The PDK used here is ASAP7 with modified .lib files: the timing, capacitance and power values were changed, while the .lef, .gds and wire RC files are unchanged. All results below are for the modified .lib, and differ from what the original PDK gives.

`src/rtl/alu_cmd_sequencer_if.sv`:
```
// Command/response handshake bundle between host logic and the ALU command sequencer.
// The host drives commands and response acceptance; the sequencer answers.
interface alu_cmd_sequencer_if #(
  parameter int WIDTH = 16,
  parameter int OP_W  = 4
);
  logic             cmd_valid;
  logic             cmd_ready;
  logic [OP_W-1:0]  cmd_opcode;
  logic [WIDTH-1:0] cmd_a;
  logic [WIDTH-1:0] cmd_b;
  logic             cmd_load;
  logic             clr_req;
  logic             rsp_valid;
  logic             rsp_ready;
  logic [WIDTH-1:0] rsp_data;
  logic             rsp_err;

  modport master (
    output cmd_valid, cmd_opcode, cmd_a, cmd_b, cmd_load, clr_req, rsp_ready,
    input  cmd_ready, rsp_valid, rsp_data, rsp_err
  );

  modport slave (
    input  cmd_valid, cmd_opcode, cmd_a, cmd_b, cmd_load, clr_req, rsp_ready,
    output cmd_ready, rsp_valid, rsp_data, rsp_err
  );
endinterface

```
`src/rtl/alu_cmd_sequencer.sv`:
```
// Drives a fixed-latency accumulator ALU: one command in flight, operands held for the ALU
// latency, result captured and returned on a valid/ready response with an error flag.
module alu_cmd_sequencer #(
  parameter int WIDTH   = 16,
  parameter int OP_W    = 4,
  parameter int ALU_LAT = 2,
  parameter int MAX_OP  = 13,
  parameter int DIV_OP  = 8
) (
  input  logic                clk,
  input  logic                rst,
  alu_cmd_sequencer_if.slave  bus,
  output logic [WIDTH-1:0]    alu_a,
  output logic [WIDTH-1:0]    alu_b,
  output logic [OP_W-1:0]     alu_opcode,
  output logic                alu_load,
  output logic                alu_rst,
  input  logic [WIDTH-1:0]    alu_result,
  output logic                busy,
  output logic [15:0]         op_count
);

  localparam int CNT_W = (ALU_LAT > 1) ? $clog2(ALU_LAT) : 1;
  localparam logic [CNT_W-1:0] CNT_INIT = CNT_W'(ALU_LAT - 1);

  typedef enum logic [2:0] {IDLE, CLEAR, ISSUE, WAIT, RESP} state_t;

  state_t           state_q, state_d;
  logic [CNT_W-1:0] cnt_q, cnt_d;
  logic             accept;
  logic             cmd_err;

  function automatic logic is_err(input logic [OP_W-1:0] op, input logic [WIDTH-1:0] b);
    return (int'(op) > MAX_OP) || ((int'(op) == DIV_OP) && (b == '0));
  endfunction

  assign accept  = bus.cmd_valid & bus.cmd_ready;
  assign cmd_err = is_err(bus.cmd_opcode, bus.cmd_b);
  assign busy    = (state_q != IDLE);

  always_ff @(posedge clk) begin
    if (rst) begin
      state_q <= IDLE;
      cnt_q   <= '0;
    end else begin
      state_q <= state_d;
      cnt_q   <= cnt_d;
    end
  end

  // A command always beats a simultaneous clear request.
  always_comb begin
    state_d = state_q;
    cnt_d   = cnt_q;
    case (state_q)
      IDLE: begin
        if (accept) begin
          state_d = cmd_err ? RESP : ISSUE;
        end else if (bus.clr_req && bus.cmd_ready) begin
          state_d = CLEAR;
          cnt_d   = CNT_INIT;
        end
      end
      CLEAR: begin
        if (cnt_q == '0) state_d = IDLE;
        else             cnt_d   = cnt_q - 1'b1;
      end
      ISSUE: begin
        state_d = WAIT;
        cnt_d   = CNT_INIT;
      end
      WAIT: begin
        if (cnt_q == '0) state_d = RESP;
        else             cnt_d   = cnt_q - 1'b1;
      end
      RESP: begin
        if (bus.rsp_ready) state_d = IDLE;
      end
      default: state_d = IDLE;
    endcase
  end

  // ALU pins are loaded on the accept edge so the ISSUE cycle already presents the new
  // operands; the result is then sampled ALU_LAT+1 edges after accept.
  always_ff @(posedge clk) begin
    if (rst) begin
      bus.cmd_ready <= 1'b0;
      bus.rsp_valid <= 1'b0;
      bus.rsp_data  <= '0;
      bus.rsp_err   <= 1'b0;
      alu_a         <= '0;
      alu_b         <= '0;
      alu_opcode    <= '0;
      alu_load      <= 1'b0;
      alu_rst       <= 1'b1;
      op_count      <= '0;
    end else begin
      bus.cmd_ready <= (state_d == IDLE);
      bus.rsp_valid <= (state_d == RESP);
      alu_rst       <= (state_d == CLEAR);
      if (state_q == IDLE && accept) begin
        if (cmd_err) begin
          bus.rsp_data <= '0;
          bus.rsp_err  <= 1'b1;
        end else begin
          alu_a      <= bus.cmd_a;
          alu_b      <= bus.cmd_b;
          alu_opcode <= bus.cmd_opcode;
          alu_load   <= bus.cmd_load;
        end
      end
      if (state_q == ISSUE) begin
        op_count <= op_count + 16'd1;
      end
      if (state_q == WAIT && cnt_q == '0) begin
        bus.rsp_data <= alu_result;
        bus.rsp_err  <= 1'b0;
      end
    end
  end

endmodule

```
`src/flat_wrapper.sv`:
```
// flat-port wrapper written by rule: the top's interface ports become plain ports
module alu_cmd_sequencer_flat 
#(
  parameter int WIDTH   = 16,
  parameter int OP_W    = 4,
  parameter int ALU_LAT = 2,
  parameter int MAX_OP  = 13,
  parameter int DIV_OP  = 8
)
  (clk, rst, alu_a, alu_b, alu_opcode, alu_load, alu_rst, alu_result, busy, op_count, bus_cmd_valid, bus_cmd_opcode, bus_cmd_a, bus_cmd_b, bus_cmd_load, bus_clr_req, bus_rsp_ready, bus_cmd_ready, bus_rsp_valid, bus_rsp_data, bus_rsp_err);
  alu_cmd_sequencer_if #(.WIDTH(WIDTH), .OP_W(OP_W)) bus_i ();
  input  logic clk;
  input  logic rst;
  output logic [WIDTH-1:0] alu_a;
  output logic [WIDTH-1:0] alu_b;
  output logic [OP_W-1:0] alu_opcode;
  output logic alu_load;
  output logic alu_rst;
  input  logic [WIDTH-1:0] alu_result;
  output logic busy;
  output logic [15:0] op_count;
  input wire logic [$bits(bus_i.cmd_valid)-1:0] bus_cmd_valid;
  input wire logic [$bits(bus_i.cmd_opcode)-1:0] bus_cmd_opcode;
  input wire logic [$bits(bus_i.cmd_a)-1:0] bus_cmd_a;
  input wire logic [$bits(bus_i.cmd_b)-1:0] bus_cmd_b;
  input wire logic [$bits(bus_i.cmd_load)-1:0] bus_cmd_load;
  input wire logic [$bits(bus_i.clr_req)-1:0] bus_clr_req;
  input wire logic [$bits(bus_i.rsp_ready)-1:0] bus_rsp_ready;
  output wire logic [$bits(bus_i.cmd_ready)-1:0] bus_cmd_ready;
  output wire logic [$bits(bus_i.rsp_valid)-1:0] bus_rsp_valid;
  output wire logic [$bits(bus_i.rsp_data)-1:0] bus_rsp_data;
  output wire logic [$bits(bus_i.rsp_err)-1:0] bus_rsp_err;
  assign bus_i.cmd_valid = bus_cmd_valid;
  assign bus_i.cmd_opcode = bus_cmd_opcode;
  assign bus_i.cmd_a = bus_cmd_a;
  assign bus_i.cmd_b = bus_cmd_b;
  assign bus_i.cmd_load = bus_cmd_load;
  assign bus_i.clr_req = bus_clr_req;
  assign bus_i.rsp_ready = bus_rsp_ready;
  assign bus_cmd_ready = bus_i.cmd_ready;
  assign bus_rsp_valid = bus_i.rsp_valid;
  assign bus_rsp_data = bus_i.rsp_data;
  assign bus_rsp_err = bus_i.rsp_err;
  alu_cmd_sequencer #(.WIDTH(WIDTH), .OP_W(OP_W), .ALU_LAT(ALU_LAT), .MAX_OP(MAX_OP), .DIV_OP(DIV_OP)) u_core (.clk(clk), .rst(rst), .bus(bus_i), .alu_a(alu_a), .alu_b(alu_b), .alu_opcode(alu_opcode), .alu_load(alu_load), .alu_rst(alu_rst), .alu_result(alu_result), .busy(busy), .op_count(op_count));
endmodule
```
`config.mk`:
```
export PLATFORM = asap7
export DESIGN_NAME = alu_cmd_sequencer_flat
export DESIGN_NICKNAME = d
export VERILOG_FILES = /design/src/rtl/alu_cmd_sequencer_if.sv /design/src/rtl/alu_cmd_sequencer.sv /design/src/flat_wrapper.sv
export SDC_FILE = /design/constraint.sdc
export NUM_CORES = 1
export LEC_CHECK = 0
export CORE_MARGIN = 0.5
export CORE_UTILIZATION = 64
export CORNER = TC
export CTS_BUF_LIST = BUFx8_ASAP7_75t_R
export CTS_CLUSTER_DIAMETER = 10
export DETAILED_ROUTE_END_ITERATION = 12
export DONT_BUFFER_PORTS = 1
export HOLD_SLACK_MARGIN = 12.0
export PLACE_DENSITY_LB_ADDON = 0.15
export SETUP_SLACK_MARGIN = 50.0
export SLEW_MARGIN = 15
export SYNTH_ARGS = -nofsm -noshare
export SYNTH_HDL_FRONTEND = slang
export SYNTH_SLANG_ARGS = --single-unit
export TC_NLDM_LIB_FILES = /design/modified/asap7sc7p5t_AO_RVT_TT_nldm_211120.lib /design/modified/asap7sc7p5t_INVBUF_RVT_TT_nldm_220122.lib /design/modified/asap7sc7p5t_OA_RVT_TT_nldm_211120.lib /design/modified/asap7sc7p5t_SIMPLE_RVT_TT_nldm_211120.lib /design/modified/asap7sc7p5t_SEQ_RVT_TT_nldm_220123.lib
```
`constraint.sdc`:
```
# times in ps, capacitances in fF
create_clock -name clk -period 620 [get_ports clk]
set_input_delay 186 -clock clk [delete_from_list [all_inputs] [get_ports clk]]
set_output_delay 186 -clock clk [all_outputs]
set_load 1 [all_outputs]
```
`asap7_excerpts/config.mk`:
```
# Some lines of asap7/config.mk
# The design's config.mk overrides what is set with ?=.
export DONT_USE_CELLS          = *x1p*_ASAP7* *xp*_ASAP7*
export DONT_USE_CELLS          += SDF* ICG*
export IO_PLACER_H             ?= M4
export IO_PLACER_V             ?= M5
export PLACE_DENSITY ?= 0.60
export MIN_ROUTING_LAYER       ?= M2
export MIN_CLK_ROUTING_LAYER   ?= M4
export MAX_ROUTING_LAYER       ?= M7
```
`asap7_excerpts/tech.lef`:
```
# Some lines of asap7/lef/asap7_tech_1x_201209.lef
LAYER M1
  TYPE ROUTING ;
  DIRECTION VERTICAL ;
  PITCH 0.036 ;
  WIDTH 0.018 ;
END M1
LAYER M2
  TYPE ROUTING ;
  DIRECTION HORIZONTAL ;
  WIDTH 0.018 ;
  PITCH 0.045 0.036 ;
END M2
LAYER M3
  TYPE ROUTING ;
  DIRECTION VERTICAL ;
  PITCH 0.036 ;
  WIDTH 0.018 ;
END M3
LAYER M4
  TYPE ROUTING ;
  DIRECTION HORIZONTAL ;
  PITCH 0.048 ;
  WIDTH 0.024 ;
END M4
LAYER M5
  TYPE ROUTING ;
  DIRECTION VERTICAL ;
  PITCH 0.048 ;
  WIDTH 0.024 ;
END M5
LAYER M6
  TYPE ROUTING ;
  DIRECTION HORIZONTAL ;
  PITCH 0.064 ;
  WIDTH 0.032 ;
END M6
LAYER M7
  TYPE ROUTING ;
  DIRECTION VERTICAL ;
  PITCH 0.064 ;
  WIDTH 0.032 ;
  TYPE ROUTING ;
  DIRECTION VERTICAL ;
END M7
# Some lines of asap7/lef/asap7sc7p5t_28_R_1x_220121a.lef
SITE asap7sc7p5t
  CLASS CORE ;
  SIZE 0.054 BY 0.270 ;
END asap7sc7p5t
```
`asap7_excerpts/setRC.tcl`:
```
# Some lines of asap7/setRC.tcl
# kohm/um and fF/um, for estimates until the routed wires are extracted.
set_layer_rc -layer M2 -resistance 4.62311E-02 -capacitance 1.84542E-01
set_layer_rc -layer M3 -resistance 3.63251E-02 -capacitance 1.53955E-01
set_layer_rc -layer M4 -resistance 2.03083E-02 -capacitance 1.89434E-01
set_layer_rc -layer M5 -resistance 1.93005E-02 -capacitance 1.71593E-01
set_layer_rc -layer M6 -resistance 1.18619E-02 -capacitance 1.76146E-01
set_layer_rc -layer M7 -resistance 1.25311E-02 -capacitance 1.47030E-01
set_wire_rc -signal -resistance 3.23151E-02 -capacitance 1.73323E-01
set_wire_rc -clock -resistance 5.13971E-02 -capacitance 1.44549E-01
```
`asap7_excerpts/modified/cells.lib`:
```
/* modified .lib (not the original values) */
/* Excerpt of the modified library that the flow read. Cells: for some kinds of gate, the type with
   the most instances after synthesis of run 1. Some cells of the worst setup path after layout of
   run 1 are included. Some of that path's arcs have their delay table, with only the index points
   near the path's slews and loads. Further tables are examples, with their first few index points
   only. Units and nominal conditions, the same in each file, are given once. Everything else is
   left out. */
/* /design/modified/asap7sc7p5t_AO_RVT_TT_nldm_211120.lib (modified) */
library (asap7sc7p5t_AO_RVT_TT_nldm_211120) {
  delay_model : table_lookup;
  capacitive_load_unit (1,ff);
  leakage_power_unit : "1pW";
  time_unit : "1ps";
  voltage_unit : "1V";
  nom_voltage : 0.7;
  lu_table_template (delay_template_7x7_x1) {
    variable_1 : input_net_transition;
    variable_2 : total_output_net_capacitance;
  }
  cell (AO32x1_ASAP7_75t_R) {
    area : 0.11664;
    leakage_power () {
      value : 290.233;
    }
    pin (Y) {
      direction : output;
      function : "(A1 * A2 * A3) + (B1 * B2)";
      timing () {
        related_pin : "A1";
        timing_sense : positive_unate;
        timing_type : combinational;
        cell_rise (delay_template_7x7_x1) {
          index_1 ("5, 10");
          index_2 ("0.72, 1.44");
          values ( \
            "20.1137, 23.4497", \
            "21.2892, 24.674" \
          );
        }
      }
    }
    pin (A1) {
      direction : input;
      capacitance : 0.532543;
    }
    pin (A2) {
      direction : input;
      capacitance : 0.441884;
    }
    pin (A3) {
      direction : input;
      capacitance : 0.493247;
    }
    pin (B1) {
      direction : input;
      capacitance : 0.469634;
    }
    pin (B2) {
      direction : input;
      capacitance : 0.425201;
    }
  }
}
/* /design/modified/asap7sc7p5t_INVBUF_RVT_TT_nldm_220122.lib (modified) */
library (asap7sc7p5t_INVBUF_RVT_TT_nldm_211120) {
  lu_table_template (delay_template_7x7_x1) {
    variable_1 : input_net_transition;
    variable_2 : total_output_net_capacitance;
  }
  power_lut_template (power_template_7x7_x1) {
    variable_1 : input_transition_time;
    variable_2 : total_output_net_capacitance;
  }
  cell (BUFx2_ASAP7_75t_R) {
    area : 0.0729;
    leakage_power () {
      value : 331.515;
    }
    pin (Y) {
      direction : output;
      function : "A";
      internal_power () {
        related_pin : "A";
        rise_power (power_template_7x7_x1) {
          index_1 ("5, 10");
          index_2 ("1.44, 2.88");
          values ( \
            "0.337158, 0.353282", \
            "0.330087, 0.344872" \
          );
        }
      }
    }
    pin (A) {
      direction : input;
      capacitance : 0.502222;
    }
  }
  cell (BUFx3_ASAP7_75t_R) {
    area : 0.08748;
    pin (Y) {
      direction : output;
      function : "A";
      timing () {
        related_pin : "A";
        timing_sense : positive_unate;
        timing_type : combinational;
        cell_rise (delay_template_7x7_x1) {
          index_1 ("80, 160");
          index_2 ("23.04, 46.08");
          values ( \
            "40.2189, 59.7173", \
            "46.4724, 66.0397" \
          );
        }
      }
    }
    pin (A) {
      direction : input;
      capacitance : 0.591815;
    }
  }
  cell (INVx1_ASAP7_75t_R) {
    area : 0.04374;
    leakage_power () {
      value : 89.5279;
    }
    pin (Y) {
      direction : output;
      function : "!A";
      timing () {
        related_pin : "A";
        timing_sense : negative_unate;
        timing_type : combinational;
        cell_rise (delay_template_7x7_x1) {
          index_1 ("5, 10");
          index_2 ("0.72, 1.44, 2.88");
          values ( \
            "3.93708, 5.60951, 8.87803", \
            "4.95864, 6.62106, 9.86835" \
          );
        }
      }
    }
    pin (A) {
      direction : input;
      capacitance : 0.595131;
    }
  }
}
/* /design/modified/asap7sc7p5t_OA_RVT_TT_nldm_211120.lib (modified) */
library (asap7sc7p5t_OA_RVT_TT_nldm_211120) {
  lu_table_template (delay_template_7x7_x1) {
    variable_1 : input_net_transition;
    variable_2 : total_output_net_capacitance;
  }
  power_lut_template (power_template_7x7_x1) {
    variable_1 : input_transition_time;
    variable_2 : total_output_net_capacitance;
  }
  cell (OA211x2_ASAP7_75t_R) {
    area : 0.11664;
    leakage_power () {
      value : 366.01;
    }
    pin (Y) {
      direction : output;
      function : "(A1 * B * C) + (A2 * B * C)";
      internal_power () {
        related_pin : "C";
        when : "(!A1 * A2 * B)";
        rise_power (power_template_7x7_x1) {
          index_1 ("5, 10");
          index_2 ("1.44, 2.88");
          values ( \
            "0.215292, 0.222364", \
            "0.213037, 0.220268" \
          );
        }
      }
    }
    pin (A1) {
      direction : input;
      capacitance : 0.37095;
    }
    pin (A2) {
      direction : input;
      capacitance : 0.39285;
    }
    pin (B) {
      direction : input;
      capacitance : 0.299297;
    }
    pin (C) {
      direction : input;
      capacitance : 0.307385;
    }
  }
  cell (OAI21x1_ASAP7_75t_R) {
    area : 0.11664;
    pin (Y) {
      direction : output;
      function : "(!A1 * !A2) + (!B)";
      timing () {
        related_pin : "A2";
        timing_sense : negative_unate;
        timing_type : combinational;
        cell_rise (delay_template_7x7_x1) {
          index_1 ("5, 10, 20");
          index_2 ("11.52, 23.04");
          values ( \
            "30.3022, 56.1304", \
            "31.1204, 56.9271", \
            "32.6567, 58.5522" \
          );
        }
      }
    }
    pin (A1) {
      direction : input;
      capacitance : 0.845424;
    }
    pin (A2) {
      direction : input;
      capacitance : 0.723898;
    }
    pin (B) {
      direction : input;
      capacitance : 0.950524;
    }
  }
}
/* /design/modified/asap7sc7p5t_SIMPLE_RVT_TT_nldm_211120.lib (modified) */
library (asap7sc7p5t_SIMPLE_RVT_TT_nldm_211120) {
  lu_table_template (delay_template_7x7_x1) {
    variable_1 : input_net_transition;
    variable_2 : total_output_net_capacitance;
  }
  cell (AND3x1_ASAP7_75t_R) {
    area : 0.08748;
    leakage_power () {
      value : 136.026;
    }
    pin (Y) {
      direction : output;
      function : "(A * B * C)";
      timing () {
        related_pin : "A";
        timing_sense : positive_unate;
        timing_type : combinational;
        cell_rise (delay_template_7x7_x1) {
          index_1 ("5, 10, 20");
          index_2 ("0.72, 1.44, 2.88");
          values ( \
            "12.7039, 14.8976, 18.6494", \
            "13.4554, 15.6766, 19.3853", \
            "15.1178, 17.2751, 21.0204" \
          );
        }
      }
    }
    pin (A) {
      direction : input;
      capacitance : 0.430521;
    }
    pin (B) {
      direction : input;
      capacitance : 0.403701;
    }
    pin (C) {
      direction : input;
      capacitance : 0.403172;
    }
  }
  cell (NAND2x1_ASAP7_75t_R) {
    area : 0.08748;
    leakage_power () {
      value : 228.089;
    }
    pin (Y) {
      direction : output;
      function : "(!A) + (!B)";
      timing () {
        related_pin : "B";
        timing_sense : negative_unate;
        timing_type : combinational;
        cell_fall (delay_template_7x7_x1) {
          index_1 ("80, 160, 320");
          index_2 ("0.72, 1.44, 2.88");
          values ( \
            "12.3054, 16.4687, 23.1157", \
            "14.8381, 20.4979, 29.6182", \
            "16.6342, 24.4489, 36.6946" \
          );
        }
      }
    }
    pin (A) {
      direction : input;
      capacitance : 1.00999;
    }
    pin (B) {
      direction : input;
      capacitance : 1.01014;
    }
  }
  cell (NOR2x1_ASAP7_75t_R) {
    area : 0.08748;
    leakage_power () {
      value : 141.969;
    }
    pin (Y) {
      direction : output;
      function : "(!A * !B)";
      timing () {
        related_pin : "A";
        timing_sense : negative_unate;
        timing_type : combinational;
        cell_rise (delay_template_7x7_x1) {
          index_1 ("5, 10");
          index_2 ("0.72, 1.44, 2.88");
          values ( \
            "5.98252, 7.79102, 11.3538", \
            "6.95173, 8.77451, 12.3558" \
          );
        }
      }
    }
    pin (A) {
      direction : input;
      capacitance : 1.04141;
    }
    pin (B) {
      direction : input;
      capacitance : 1.05787;
    }
  }
  cell (OR3x1_ASAP7_75t_R) {
    area : 0.08748;
    leakage_power () {
      value : 174.852;
    }
    pin (Y) {
      direction : output;
      function : "(A) + (B) + (C)";
    }
    pin (A) {
      direction : input;
      capacitance : 0.514613;
    }
    pin (B) {
      direction : input;
      capacitance : 0.481164;
    }
    pin (C) {
      direction : input;
      capacitance : 0.481413;
    }
  }
  cell (OR4x1_ASAP7_75t_R) {
    area : 0.10206;
    pin (Y) {
      direction : output;
      function : "(A) + (B) + (C) + (D)";
      timing () {
        related_pin : "D";
        timing_sense : positive_unate;
        timing_type : combinational;
        cell_fall (delay_template_7x7_x1) {
          index_1 ("5, 10, 20");
          index_2 ("0.72, 1.44");
          values ( \
            "29.7059, 33.0033", \
            "30.5245, 33.8117", \
            "32.0347, 35.3388" \
          );
        }
      }
    }
    pin (A) {
      direction : input;
      capacitance : 0.518672;
    }
    pin (B) {
      direction : input;
      capacitance : 0.480114;
    }
    pin (C) {
      direction : input;
      capacitance : 0.476566;
    }
    pin (D) {
      direction : input;
      capacitance : 0.493492;
    }
  }
  cell (XNOR2x2_ASAP7_75t_R) {
    area : 0.16038;
    leakage_power () {
      value : 416.305;
    }
    pin (Y) {
      direction : output;
      function : "(A * B) + (!A * !B)";
      timing () {
        related_pin : "A";
        timing_sense : positive_unate;
        timing_type : combinational;
        when : "B";
        cell_rise (delay_template_7x7_x1) {
          index_1 ("5, 10, 20");
          index_2 ("1.44, 2.88");
          values ( \
            "14.5237, 16.9748", \
            "15.2894, 17.7402", \
            "16.7805, 19.2231" \
          );
        }
      }
    }
    pin (A) {
      direction : input;
      capacitance : 0.778124;
    }
    pin (B) {
      direction : input;
      capacitance : 0.752278;
    }
  }
}
/* /design/modified/asap7sc7p5t_SEQ_RVT_TT_nldm_220123.lib (modified) */
library (asap7sc7p5t_SEQ_RVT_TT_nldm_220123) {
  lu_table_template (delay_template_7x7) {
    variable_1 : input_net_transition;
    variable_2 : total_output_net_capacitance;
  }
  power_lut_template (passive_power_template_7x1) {
    variable_1 : input_transition_time;
  }
  cell (DFFHQNx1_ASAP7_75t_R) {
    area : 0.2916;
    leakage_power () {
      value : 362.984;
    }
    pin (QN) {
      direction : output;
      function : "IQN";
      timing () {
        related_pin : "CLK";
        timing_sense : non_unate;
        timing_type : rising_edge;
        cell_rise (delay_template_7x7) {
          index_1 ("5, 10");
          index_2 ("0.72, 1.44");
          values ( \
            "24.3805, 26.9144", \
            "25.2779, 27.8146" \
          );
        }
      }
    }
    pin (CLK) {
      direction : input;
      capacitance : 0.450999;
      internal_power () {
        when : "(!D * !QN)";
        fall_power (passive_power_template_7x1) {
          index_1 ("5, 10, 20");
          values ( \
            "0.849279, 0.844199, 0.835469" \
          );
        }
      }
    }
    pin (D) {
      direction : input;
      capacitance : 0.530881;
    }
    ff (IQN,IQNN) {
      clocked_on : "CLK";
      next_state : "!D";
    }
  }
}
```
The following results are with the modified .lib, not the original.
Word-level counts from Yosys, hierarchy flattened
Cells that the tools add are included.
{ "totals": {"regBits": 77, "input_bits": 58, "word_cells": 59} }
{ "classes": {"n_addsub": 2, "n_lt_le_gt_ge": 1, "n_eq_ne": 9, "mux": 14, "n_bitwise": 3, "n_reduce_logical": 18} }
{ "ops": {"columns": ["cell", "count"], "rows": [
  ["$mux 16", 3],
  ["$mux 3", 6],
  ["$add 16x1->16 const B", 1],
  ["$logic_not 16->1", 1],
  ["$pmux 3 s5", 1],
  ["$eq 3x1->1 const B", 2],
  ["$eq 3x2->1 const B", 2],
  ["$eq 3x3->1 const B", 2],
  ["$logic_not 3->1", 2],
  ["$reduce_and 2->1", 3],
  ["$reduce_bool 3->1", 2],
  ["$eq 4x4->1 const B", 1],
  ["$gt 4x4->1 const B", 1],
  ["$logic_and 1x1->1", 4],
  ["$reduce_bool 2->1", 2],
  ["$reduce_or 2->1", 2],
  ["$mux 1", 3],
  ["$pmux 1 s3", 1],
  ["$reduce_and 3->1", 1],
  ["$ne 2x1->1 const B", 1],
  ["$ne 2x2->1 const B", 1],
  ["$not 1->1", 2],
  ["$and 1x1->1", 1],
  ["$logic_or 1x1->1", 1],
  ["$sub 1x1->1 const B", 1]
]} }

Longest topological paths before layout
Gate-level depths: netlist of run 1.
{ "logic_depth": {"word_depth": 7, "depth_mapped": 8, "ltp_nobuf": 6} }

Worst setup path after synthesis of run 1
No wires, ideal clock.
{ "synth_path": {"path_kind": "input port to flip-flop", "from": "input bus_cmd_b[13]", "to": "register u_core.bus.rsp_data[10] (netlist name)", "setup_ps": 3.1, "arrival_time_ps": 340.2, "required_ps": 616.9, "setup_slack_ps": 276.7, "cell_stages": 7, "n_path_buf": 2, "path_cell_list": "OR4x1 OR3x1 OA21x2 OR3x1 BUFx2 BUFx2 AO32x1"} }
{ "synth_between": {"elab_chain_cells": 5} }
{ "synth_lines": {"columns": ["element", "line", "rtl"], "rows": [
  ["start: declaration", "flat_wrapper.sv:25", "input wire logic [$bits(bus_i.cmd_b)-1:0] bus_cmd_b;"],
  ["$logic_not 16->1", "alu_cmd_sequencer.sv:34", "return (int'(op) > MAX_OP) || ((int'(op) == DIV_OP) && (b == '0));"],
  ["$logic_and 1x1->1", "alu_cmd_sequencer.sv:34", null],
  ["$logic_or 1x1->1", "alu_cmd_sequencer.sv:34", null],
  ["$reduce_bool 2->1 (no source line)", null, null],
  ["$reduce_and 2->1 (no source line)", null, null]
]} }
Every way passes these cells.
A chain may end at the register's enable or synchronous reset.

Final worst setup path of run 1
{ "layout_path": {"from": "input bus_cmd_b[5]", "to": "register u_core.alu_a[2]"} }
{ "layout_between": {"elab_chain_cells": 5} }
{ "layout_lines": {"columns": ["element", "line", "rtl"], "rows": [
  ["$logic_not 16->1", "alu_cmd_sequencer.sv:34", null],
  ["$logic_and 1x1->1", "alu_cmd_sequencer.sv:34", null],
  ["$logic_or 1x1->1", "alu_cmd_sequencer.sv:34", null],
  ["$not 1->1 (no source line)", null, null],
  ["$reduce_and 2->1 (no source line)", null, null],
  ["end signal: assignment", "alu_cmd_sequencer.sv:106", "alu_a <= bus.cmd_a;"],
  ["end: declaration", "alu_cmd_sequencer.sv:13", "output logic [WIDTH-1:0] alu_a,"]
]} }
Every way passes these cells.

The excerpt's cells in the synthesized netlist of run 1
{ "synth_cells_by_type": {"columns": ["cell_type", "count", "total_area_um2"], "rows": [
  ["INVx1", 79, 3.455],
  ["DFFHQNx1", 76, 22.162],
  ["BUFx2", 66, 4.811],
  ["NAND2x1", 42, 3.674],
  ["OA211x2", 38, 4.432],
  ["AO32x1", 17, 1.983],
  ["AND3x1", 12, 1.050],
  ["OR3x1", 12, 1.050],
  ["OR4x1", 10, 1.021],
  ["OAI21x1", 7, 0.816],
  ["XNOR2x2", 5, 0.802],
  ["NOR2x1", 4, 0.350],
  ["BUFx3", 1, 0.087],
  ["other types (11)", 30, 3.178],
  ["total", 399, 48.872]
]} }

Cell delays on the worst setup path of the routed design of run 1
Loads are pin plus wire capacitance. Wire resistance can move a delay away from a plain table lookup.
{ "layout_launch": {"path_kind": "input port to flip-flop", "input_arrival_ps": 186.0} }
{ "layout_arcs": {"columns": ["cell_type", "pins", "edge_in_out", "input_wire_delay_ps", "input_slew_ps", "load_fF", "cell_delay_ps"], "rows": [
  ["OR4x1", "D->Y", "fall->fall", 0.1, 0.2, 1.35, 31.7],
  ["OR3x1", "C->Y", "fall->fall", 0.2, 15.2, 0.99, 25.5],
  ["OAI21x1", "A2->Y", "fall->rise", 0.1, 11.2, 20.85, 51.0],
  ["BUFx3", "A->Y", "rise->rise", 1.0, 113.0, 37.92, 48.5],
  ["NAND2x1", "B->Y", "rise->fall", 13.2, 91.0, 0.58, 11.8],
  ["OA211x2", "B->Y", "fall->fall", 0.0, 15.7, 0.68, 21.2]
]} }
{ "layout_path_end": {"arrival_time_ps": 390.3, "required_ps": 649.0, "setup_slack_ps": 258.7} }

The following results are with the modified .lib, not the original.
==> results of run 1 <==
[power groups by stage]
stage / Combinational [mW] / Clock [mW] / Sequential, mW
2_1_floorplan: 0.0834 / 0 / 0.271
3_3_place_gp: 0.0608 / 0 / 0.273
3_5_place_dp: 0.0616 / 0 / 0.273
4_1_cts: 0.0619 / 0.159 / 0.268
5_1_grt: 0.0652 / 0.164 / 0.268
6_report: 0.0616 / 0.159 / 0.268
[per-stage QoR]
stage | hold slack (ps) | total power, mW | utilization, %
2_1_floorplan | 33.4 | 0.355 | -
3_3_place_gp | 32.8 | 0.333 | 61.1
3_5_place_dp | 33.5 | 0.334 | 61.1
4_1_cts | 33.7 | 0.489 | 63.9
5_1_grt | 35.1 | 0.498 | 63.9
6_report | 33.6 | 0.488 | 63.9
[final timing paths]
check,slack [ps],end,start
max,259,u_core.alu_a[2]$_SDFFE_PP0P_,bus_cmd_b[5]
min,34,u_core.op_count[15]$_SDFFE_PP0P_,u_core.op_count[15]$_SDFFE_PP0P_
max reg2reg,406,u_core.op_count[12]$_SDFFE_PP0P_,u_core.op_count[1]$_SDFFE_PP0P_
min reg2reg,34,u_core.op_count[15]$_SDFFE_PP0P_,u_core.op_count[15]$_SDFFE_PP0P_
[critical path, stage by stage]
cell and delay, ps:
OR4x1 32, OR3x1 25, OAI21x1 51, BUFx3 48, NAND2x1 12, OA211x2 21
[final cells by class]
type                            count  area (sq um)
Clock inverter                      5         0.335
Multi-Input combinational cell    176          18.3
Tap cell                           64          1.87
Sequential cell                    76          22.2
Fill cell                         420          27.1
Timing Repair Buffer                1        0.0875
Inverter                           80          3.51
Clock buffer                       10          1.75
[state kept, by name (all words and copies together) (netlist names)]
name / count
u_core.bus.rsp_err: 1
u_core.alu_a: 16
u_core.alu_load: 1
u_core.op_count: 16
u_core.alu_b: 16
u_core.bus.rsp_data: 16
u_core.state_q: 2
u_core.cnt_q: 1
u_core.alu_rst: 1
u_core.bus.rsp_valid: 1
u_core.bus.cmd_ready: 1
u_core.alu_opcode: 4
[cells by family (layout without fill, tap and decap cells)]
family,Yosys count,in the layout
buf+inv,147,96
compound gates,71,71
simple gates,100,100
xor+xnor,5,5
flops,76,76
[placed cells by master (no fill, tap or decap), drive strengths merged]
| cell type | n |
|---|---|
| OR4 | 10 |
| AOI211 | 2 |
| OR2 | 3 |
| OA21 | 1 |
| AOI21 | 2 |
| OAI21 | 7 |
| BUF | 11 |
| OR5 | 4 |
| AND3 | 12 |
| NOR2 | 4 |
| AO21 | 3 |
| INV | 85 |
| OR3 | 12 |
| NAND2 | 42 |
| AND2 | 10 |
| AOI221 | 1 |
| XNOR2 | 5 |
| AND4 | 2 |
| AO32 | 17 |
| DFFHQN | 76 |
| NAND3 | 1 |
| OA211 | 38 |
[routing by layer]
layer  global-route usage, %  wire length [um]  up-vias
M7                         0                 0        -
M6                         0                 0        0
M5                      6.55                75        2
M4                      4.82                88      102
M3                      17.6               315      228
M2                      19.6               276     1435
M1                         -                 -     1150
==> impl_metrics.py, run 1 <==
metrics = {
    "run_status": {
        "status": "completed",
    },
    "clocking": {
        "clockBufferDepth": 2,
        "clkTransAtPathRegs_ps": 10,
        "clock-root-buffer": "BUFx8",
        "cts_buffers": 9,
        "h-tree-depth": 3,
        "cts_sinks": 76,
        "cts_setup_buffers": 0,
        "cts_tree": "done",
        "clk_latency_ps": 32,
        "postCtsHoldBufs": 0,
        "post_cts_resized": 0,
    },
    "routing": {
        "routed_wl_um": 757,
        "post_drt_wl_per_cell_um": 1.84,
        "avgViaCountPerCell": 7.08,
        "vias": 2917,
        "drt_pre_antenna_iters": 4,
        "drtAntennaViolNets": 0,
        "first_iter_violations": 122,
        "post-route-drc-count": 0,
    },
    "timing": {
        "timing.setup.tns_ps": 0,
        "fmax_mhz": 2770,
        "fin_crit_sh_pct": 58.3,
        "setup_viol": 0,
        "finalCriticalPeriod_ps": 361,
        "rsz0062_at_grt": "false",
        "hold_violations": 0,
        "setup_ws_ps": 259,
        "final-max-slew-violation-count": 0,
        "max-slew-margin-rel_pct": 54.4,
        "tightest_slew_ps": 146,
        "finClkSkew_ps": 1.65,
    },
    "yosys": {
        "synthTopCellsByArea": "DFFHQNx1, BUFx2, OA211x2",
        "synth_flop_cell": "DFFHQNx1",
        "synthCells": 399,
        "yosysTopAreaCell": "DFFHQNx1",
        "yosysTopAreaCellShare_pct": 45.3,
        "synth_compound_area_share_pct": 17.2,
        "yosysSeqAreaShare_pct": 45.3,
        "syn_area_sq_um": 48.9,
        "synth_comb_area_leader": "simple AND/OR/NAND/NOR gates",
        "synth_area_per_cell_sq_um": 0.122,
        "yosysUniqueCellTypes": 24,
        "ys_warn_count": 1,
        "async_flop_share_pct": 0,
        "synth_fa_ha_area_share_pct": 0,
        "synth_common_cells": "INVx1, DFFHQNx1, BUFx2",
        "yosys.area_share.simple_pct": 18.6,
        "synth_seq_cells": 76,
        "synth.most_common_cell": "INVx1",
        "synthesis.nets": 457,
        "synth_xor_area_share_pct": 1.64,
    },
    "critical_path": {
        "critical_path_required_ps": 649,
        "critPathCaptureType": "flip-flop",
        "worstPathMaxFanout": 48,
        "path_class": "input pin to flip-flop",
        "reg2reg_depth": 5,
        "critPathLaunchType": "input pin",
        "crit_arrival_ps": 390,
    },
    "die": {
        "start_util_pct": 65.1,
        "die_x_um": 9.74,
        "design.core.area_sq_um": 75.1,
        "row_count": 32,
        "dieHeight_um": 9.74,
        "ioPinCount": 132,
        "dieArea_sq_um": 94.8,
    },
    "global_routing": {
        "grt_first_pass_wirelength_um": 1210,
        "grt_pass1_vias": 2875,
        "grt_max_degree": 56,
        "track_usage_pct": 9.78,
        "globalRoute.totalOverflow": 0,
    },
    "worst_hold_path": {
        "whs_path_depth": 2,
        "hold_class": "flip-flop to flip-flop",
    },
    "pwr": {
        "p_comb_share_pct": 12.6,
        "internal-power_mw": 0.400,
        "powerDensity_nw_per_um2": 10200,
        "seqPwrFrac_pct": 54.9,
        "power_switching_share_pct": 18.1,
        "p_switching_mw": 0.0882,
        "p_leak_nw": 77.0,
        "power.clock.fraction_pct": 32.5,
        "peakVddDrop_uv": 2760,
    },
    "cells_and_area": {
        "num_antenna_cells": 0,
        "nets": 402,
        "final_cells": 412,
        "fin_area_sq_um": 48.0,
        "area_delta_synth_final_pct": -1.76,
        "drive_gt1_share_pct": 21.3,
    },
    "placement": {
        "hpwl_um": 540,
        "pre_cts_ws_ps": 230,
        "gp_congestion": 0.568,
        "placed_area_sq_um": 45.9,
        "dp_cells": 397,
        "io_buffers": 0,
    },
    "flow_run": {
        "drv_cap": 0,
    },
}
Power figures use the tool's default switching activity.
==> run 2: changes to the inputs <==
--- a/config.mk
+++ b/config.mk
@@ -5,6 +5,7 @@
 export SDC_FILE = /design/constraint.sdc
 export NUM_CORES = 1
 export LEC_CHECK = 0
+export ABC_AREA = 1
 export CORE_MARGIN = 0.5
 export CORE_UTILIZATION = 64
 export CORNER = TC
==> constraint.sdc (replaced) <==
# times in ps, capacitances in fF
create_clock -name clk -period 340 [get_ports clk]
set_input_delay 102 -clock clk [delete_from_list [all_inputs] [get_ports clk]]
set_output_delay 102 -clock clk [all_outputs]
set_load 1 [all_outputs]
The following results are with the modified .lib, not the original.
==> run 2 against run 1 <==
Final cell count grew 39%. Combinational power grew to 3.3 times the previous value. Sequential share of layout area shrank 8.5 points. Non-clock buffer count grew 1. Area after synthesis grew 17%. Setup slack lost 140 ps. Die area grew 15%. Clock power grew 83%. Sequential power grew 92%.
==> impl_metrics.py, run 2 <==
metrics = {
    "yosys": {
        "synth_flop_cell": "DFFHQNx1",
        "synth_seq_cells": 76,
        "yosysTopAreaCell": "DFFHQNx1",
        "synthesis.nets": 576,
        "ys_warn_count": 1,
        "synth_common_cells": "INVx1, DFFHQNx1, OAI21x1",
        "yosysSeqAreaShare_pct": 38.6,
        "synth_area_per_cell_sq_um": 0.111,
        "yosysUniqueCellTypes": 24,
        "async_flop_share_pct": 0,
        "yosysTopAreaCellShare_pct": 38.6,
        "synth.most_common_cell": "INVx1",
        "synthCells": 518,
        "synthTopCellsByArea": "DFFHQNx1, OAI21x1, INVx1",
        "syn_area_sq_um": 57.3,
    },
    "clocking": {
        "cts_buffers": 9,
        "clockBufferDepth": 2,
        "clkTransAtPathRegs_ps": 11,
        "h-tree-depth": 3,
        "cts_setup_buffers": 0,
        "cts_tree": "done",
        "post_cts_resized": 0,
        "clk_latency_ps": 33,
        "clock-root-buffer": "BUFx8",
        "cts_sinks": 76,
        "postCtsHoldBufs": 0,
    },
    "die": {
        "start_util_pct": 66.5,
        "row_count": 34,
        "die_x_um": 10.5,
        "dieHeight_um": 10.5,
        "dieArea_sq_um": 110,
        "ioPinCount": 132,
        "design.core.area_sq_um": 86.3,
    },
    "pwr": {
        "p_comb_share_pct": 20.2,
        "seqPwrFrac_pct": 51.0,
        "p_switching_mw": 0.216,
        "p_leak_nw": 95.2,
        "power_switching_share_pct": 21.4,
        "powerDensity_nw_per_um2": 17100,
        "internal-power_mw": 0.794,
        "peakVddDrop_uv": 5200,
        "power.clock.fraction_pct": 28.8,
    },
    "critical_path": {
        "cp_common_cell": "OAI21x1",
        "cp_cell_sequence": "NOR2x1, AND4x1, NAND2x1, OAI21x1, INVx2, OAI21x1, OAI21x1, AND2x4",
        "critPathMaxStageDelay_ps": 41,
        "critPathCaptureType": "flip-flop",
        "critPathLaunchType": "input pin",
        "slowest_stage": "OAI21x1",
        "crit_arrival_ps": 247,
        "reg2reg_depth": 6,
        "path_class": "input pin to flip-flop",
        "worstPathMaxFanout": 38,
        "critical_path_required_ps": 369,
    },
    "routing": {
        "drt_pre_antenna_iters": 2,
        "drtAntennaViolNets": 0,
        "route.m3.wl_um": 398,
        "post-route-drc-count": 0,
        "routed_wl_um": 917,
        "avgViaCountPerCell": 6.26,
        "first_iter_violations": 90,
        "post_drt_wl_per_cell_um": 1.60,
        "wl_m4_um": 115,
        "wl_m2_um": 328,
        "vias": 3585,
    },
    "timing": {
        "max-slew-margin-rel_pct": 68.4,
        "setup_ws_ps": 121,
        "fmax_mhz": 4580,
        "setup_viol": 0,
        "finalCriticalPeriod_ps": 219,
        "timing.setup.tns_ps": 0,
        "hold_violations": 0,
        "tightest_slew_ps": 101,
        "fin_crit_sh_pct": 64.3,
        "finClkSkew_ps": 2.67,
        "rsz0062_at_grt": "false",
        "final-max-slew-violation-count": 0,
    },
    "global_routing": {
        "grt_pass1_vias": 3519,
        "grt_first_pass_wirelength_um": 1500,
        "globalRoute.totalOverflow": 0,
        "track_usage_pct": 10.5,
        "grt_max_degree": 43,
    },
    "placement": {
        "dp_cells": 557,
        "hpwl_um": 691,
        "io_buffers": 0,
        "gp_congestion": 0.541,
        "pre_cts_ws_ps": 86.1,
    },
    "worst_hold_path": {
        "whs_path_depth": 3,
        "hold_class": "flip-flop to flip-flop",
    },
    "cells_and_area": {
        "multi_input_area_sq_um": 25.9,
        "nets": 558,
        "area_delta_synth_final_pct": 2.70,
        "seq_area_sq_um": 22.2,
        "fillers": 496,
        "num_antenna_cells": 0,
        "mostFrequentLayoutCell": "INVx1",
        "final_cells": 573,
        "drive_gt1_share_pct": 10.1,
        "layout_common_cells": "INVx1, DFFHQNx1, OAI21x1, NOR2x1, AND3x1",
    },
    "flow_run": {
        "drv_cap": 0,
    },
    "run_status": {
        "status": "completed",
    },
}
==> run 2: final cells by class <==
type,instances,share of cell area [%]
multi-input combinational,263,44.0
clock inverter,6,0.644
timing repair buffer,2,0.297
sequential,76,37.6
tap,68,3.37
inverter,148,11.1
clock buffer,10,2.97
==> run 2: power by group through the flow <==
stage | Combinational (mW) | Sequential [mW] | Clock [mW]
2_1_floorplan | 0.214 | 0.523 | 0
3_3_place_gp | 0.202 | 0.525 | 0
3_5_place_dp | 0.205 | 0.525 | 0
4_1_cts | 0.206 | 0.516 | 0.293
5_1_grt | 0.216 | 0.517 | 0.301
6_report | 0.204 | 0.515 | 0.291
==> run 2: worst max-delay path: cells and delay by family <==
family	cells	cell delay [ps]
compound gates	3	69
simple gates	4	42
buf+inv	1	26
==> run 2: cell families (layout without fill, tap and decap cells) <==
logic type      after synthesis  count (layout)  share of synthesized area, %
simple gates                183             183                          29.4
compound gates               80              80                          15.8
flops                        76              76                          38.6
buf+inv                     179             166                          16.2
==> run 2: worst paths after layout <==
| kind | startpoint | to | slack [ps] |
|---|---|---|---|
| setup / recovery | bus_cmd_b[10] | u_core.bus.rsp_data[6]$_SDFFE_PP0P_ | 121 |
| hold / removal | u_core.op_count[14]$_SDFFE_PP0P_ | u_core.op_count[14]$_SDFFE_PP0P_ | 33 |
| hold reg to reg | u_core.op_count[14]$_SDFFE_PP0P_ | u_core.op_count[14]$_SDFFE_PP0P_ | 33 |
| setup reg to reg | u_core.state_q[0]$_SDFF_PP0_ | u_core.alu_a[2]$_SDFFE_PP0P_ | 156 |
==> run 2: metal layers <==
layer	up-vias	track usage, %	share of wire, %
M1	1497	-	-
M2	1762	21.9	36
M3	242	19.1	43
M4	84	5.34	13
M5	0	5.53	8.2
M6	0	0	0
M7	-	0	0
==> run 2: metrics by stage <==
step           utilization, %  hold slack [ps]  area [sq um]  power (mW)
2_1_floorplan               -             30.9          57.3       0.737
3_3_place_gp             65.8             31.9          56.8       0.727
3_5_place_dp             65.8             33.1          56.8       0.730
4_1_cts                  68.3             33.4          58.9        1.01
5_1_grt                  68.3             35.1          58.9        1.03
6_report                 68.3             32.8          58.9        1.01
==> run 3: changes to the inputs <==
==> constraint.sdc (replaced) <==
# times in ps, capacitances in fF
create_clock -name clk -period 220 [get_ports clk]
set_input_delay 66 -clock clk [delete_from_list [all_inputs] [get_ports clk]]
set_output_delay 66 -clock clk [all_outputs]
set_load 1 [all_outputs]
The following results are with the modified .lib, not the original.
==> run 3 against run 2 <==
Critical path depth shrank 6. Design area grew 0.69%. Via count grew 0.50%. Hold slack gained 0.36 ps. Register-to-register slack lost 85 ps. Setup slack lost 57 ps. Count of clock-buffer cells in the layout is the same. Die area is the same. Final cell count grew 0.70%. Core utilization grew 0.47 points. Power grew 56%. Largest power group unchanged. Routed wire length grew 1.3%.
==> impl_metrics.py, run 3 (synthesis results as in run 2) <==
metrics = {
    "global_routing": {
        "track_usage_pct": 10.6,
        "grt_max_degree": 43,
        "grt_first_pass_wirelength_um": 1500,
        "globalRoute.totalOverflow": 0,
        "grt_pass1_vias": 3476,
    },
    "cells_and_area": {
        "num_antenna_cells": 0,
        "multi_input_area_sq_um": 25.9,
        "nets": 562,
        "area_delta_synth_final_pct": 3.41,
        "fillers": 523,
        "layout_common_cells": "INVx1, DFFHQNx1, OAI21x1, NOR2x1, AND3x1",
        "mostFrequentLayoutCell": "INVx1",
        "drive_gt1_share_pct": 10.8,
        "seq_area_sq_um": 22.2,
    },
    "clocking": {
        "clkTransAtPathRegs_ps": 10,
        "cts_setup_buffers": 0,
        "cts_buffers": 9,
        "clk_latency_ps": 32,
        "postCtsHoldBufs": 0,
        "post_cts_resized": 0,
        "cts_tree": "done",
        "clockBufferDepth": 2,
        "cts_sinks": 76,
        "clock-root-buffer": "BUFx8",
        "h-tree-depth": 3,
    },
    "timing": {
        "max-slew-margin-rel_pct": 71.7,
        "hold_violations": 0,
        "tightest_slew_ps": 90.4,
        "fin_crit_sh_pct": 70.8,
        "finalCriticalPeriod_ps": 156,
        "timing.setup.tns_ps": 0,
        "rsz0062_at_grt": "false",
        "fmax_mhz": 6420,
        "final-max-slew-violation-count": 0,
        "finClkSkew_ps": 1.35,
        "setup_viol": 0,
    },
    "critical_path": {
        "worstPathMaxFanout": 4,
        "critPathLaunchType": "flip-flop",
        "crit_arrival_ps": 90,
        "critPathMaxStageDelay_ps": 34,
        "path_class": "flip-flop to output pin",
        "slowest_stage": "DFFHQNx1",
        "critical_path_required_ps": 154,
        "critPathCaptureType": "output pin",
        "cp_cell_sequence": "AND3x1, INVx1",
    },
    "die": {
        "design.core.area_sq_um": 86.3,
        "dieArea_sq_um": 110,
        "dieHeight_um": 10.5,
        "row_count": 34,
        "ioPinCount": 132,
        "start_util_pct": 66.5,
        "die_x_um": 10.5,
    },
    "placement": {
        "io_buffers": 0,
        "gp_congestion": 0.536,
        "hpwl_um": 687,
    },
    "routing": {
        "post_drt_wl_per_cell_um": 1.61,
        "first_iter_violations": 97,
        "avgViaCountPerCell": 6.24,
        "routed_wl_um": 929,
        "drtAntennaViolNets": 0,
        "vias": 3603,
        "drt_pre_antenna_iters": 2,
        "post-route-drc-count": 0,
    },
    "pwr": {
        "internal-power_mw": 1.24,
        "peakVddDrop_uv": 6890,
        "power_switching_share_pct": 21.4,
        "p_switching_mw": 0.337,
        "powerDensity_nw_per_um2": 26600,
        "power.clock.fraction_pct": 28.7,
        "p_leak_nw": 97.3,
        "p_comb_share_pct": 20.8,
        "p_total_mw": 1.58,
        "seqPwrFrac_pct": 50.6,
    },
    "flow_run": {
        "drv_cap": 0,
    },
    "worst_hold_path": {
        "hold_class": "flip-flop to flip-flop",
    },
    "run_status": {
        "status": "completed",
    },
}
-- run 3: routing by layer --
metal | routed length [um] | GRT usage, %
M6 | 0 | 0
M7 | 0 | 0
M5 | 73 | 5.49
M4 | 114 | 4.93
M3 | 402 | 19.4
M2 | 338 | 22.6
-- run 3: layout make-up --
class,instances,share of cell area (%)
clock buffers,10,2.95
inverters,148,11.0
repair buffers,6,0.984
flip-flops and latches,76,37.4
multi-input cells,263,43.7
well taps,68,3.34
clock inverters,6,0.639
-- run 3: power by group through the flow --
stage / combinational, mW / sequential [mW] / clock (mW)
floorplan: 0.331 / 0.809 / 0
global placement: 0.325 / 0.811 / 0
detailed placement: 0.329 / 0.811 / 0
CTS: 0.330 / 0.797 / 0.454
global route: 0.345 / 0.799 / 0.466
finish: 0.327 / 0.796 / 0.452
-- run 3: final timing paths --
| check | start | endpoint | slack, ps | cells past startpoint |
|---|---|---|---|---|
| hold reg to reg | u_core.op_count[14]$_SDFFE_PP0P_ | u_core.op_count[14]$_SDFFE_PP0P_ | 33 | 3 |
| hold / removal | u_core.op_count[14]$_SDFFE_PP0P_ | u_core.op_count[14]$_SDFFE_PP0P_ | 33 | 3 |
| setup / recovery | u_core.bus.rsp_valid$_SDFF_PP0_ | busy | 64 | 2 |
| setup reg to reg | u_core.state_q[0]$_SDFF_PP0_ | u_core.bus.rsp_data[12]$_SDFFE_PP0P_ | 71 | 8 |
-- run 3: stage by stage --
step	hold WS [ps]	instance area (sq um)	setup slack, ps	util [%]	std cells
finish	33.2	59.3	64.3	68.7	577
global route	34.1	59.3	60.7	68.7	577
CTS	33.3	59.3	64.0	68.7	577
detailed placement	32.5	57.2	38.1	66.3	561
global placement	32.0	57.2	40.0	66.3	561
floorplan	30.9	57.3	52.0	-	518
-- run 3: worst max-delay path, delay by kind of cell (launching register included) --
kind	cells	cell delay, ps
buffers and inverters	1	7
flip-flops	1	34
AND/OR/NAND/NOR	1	17
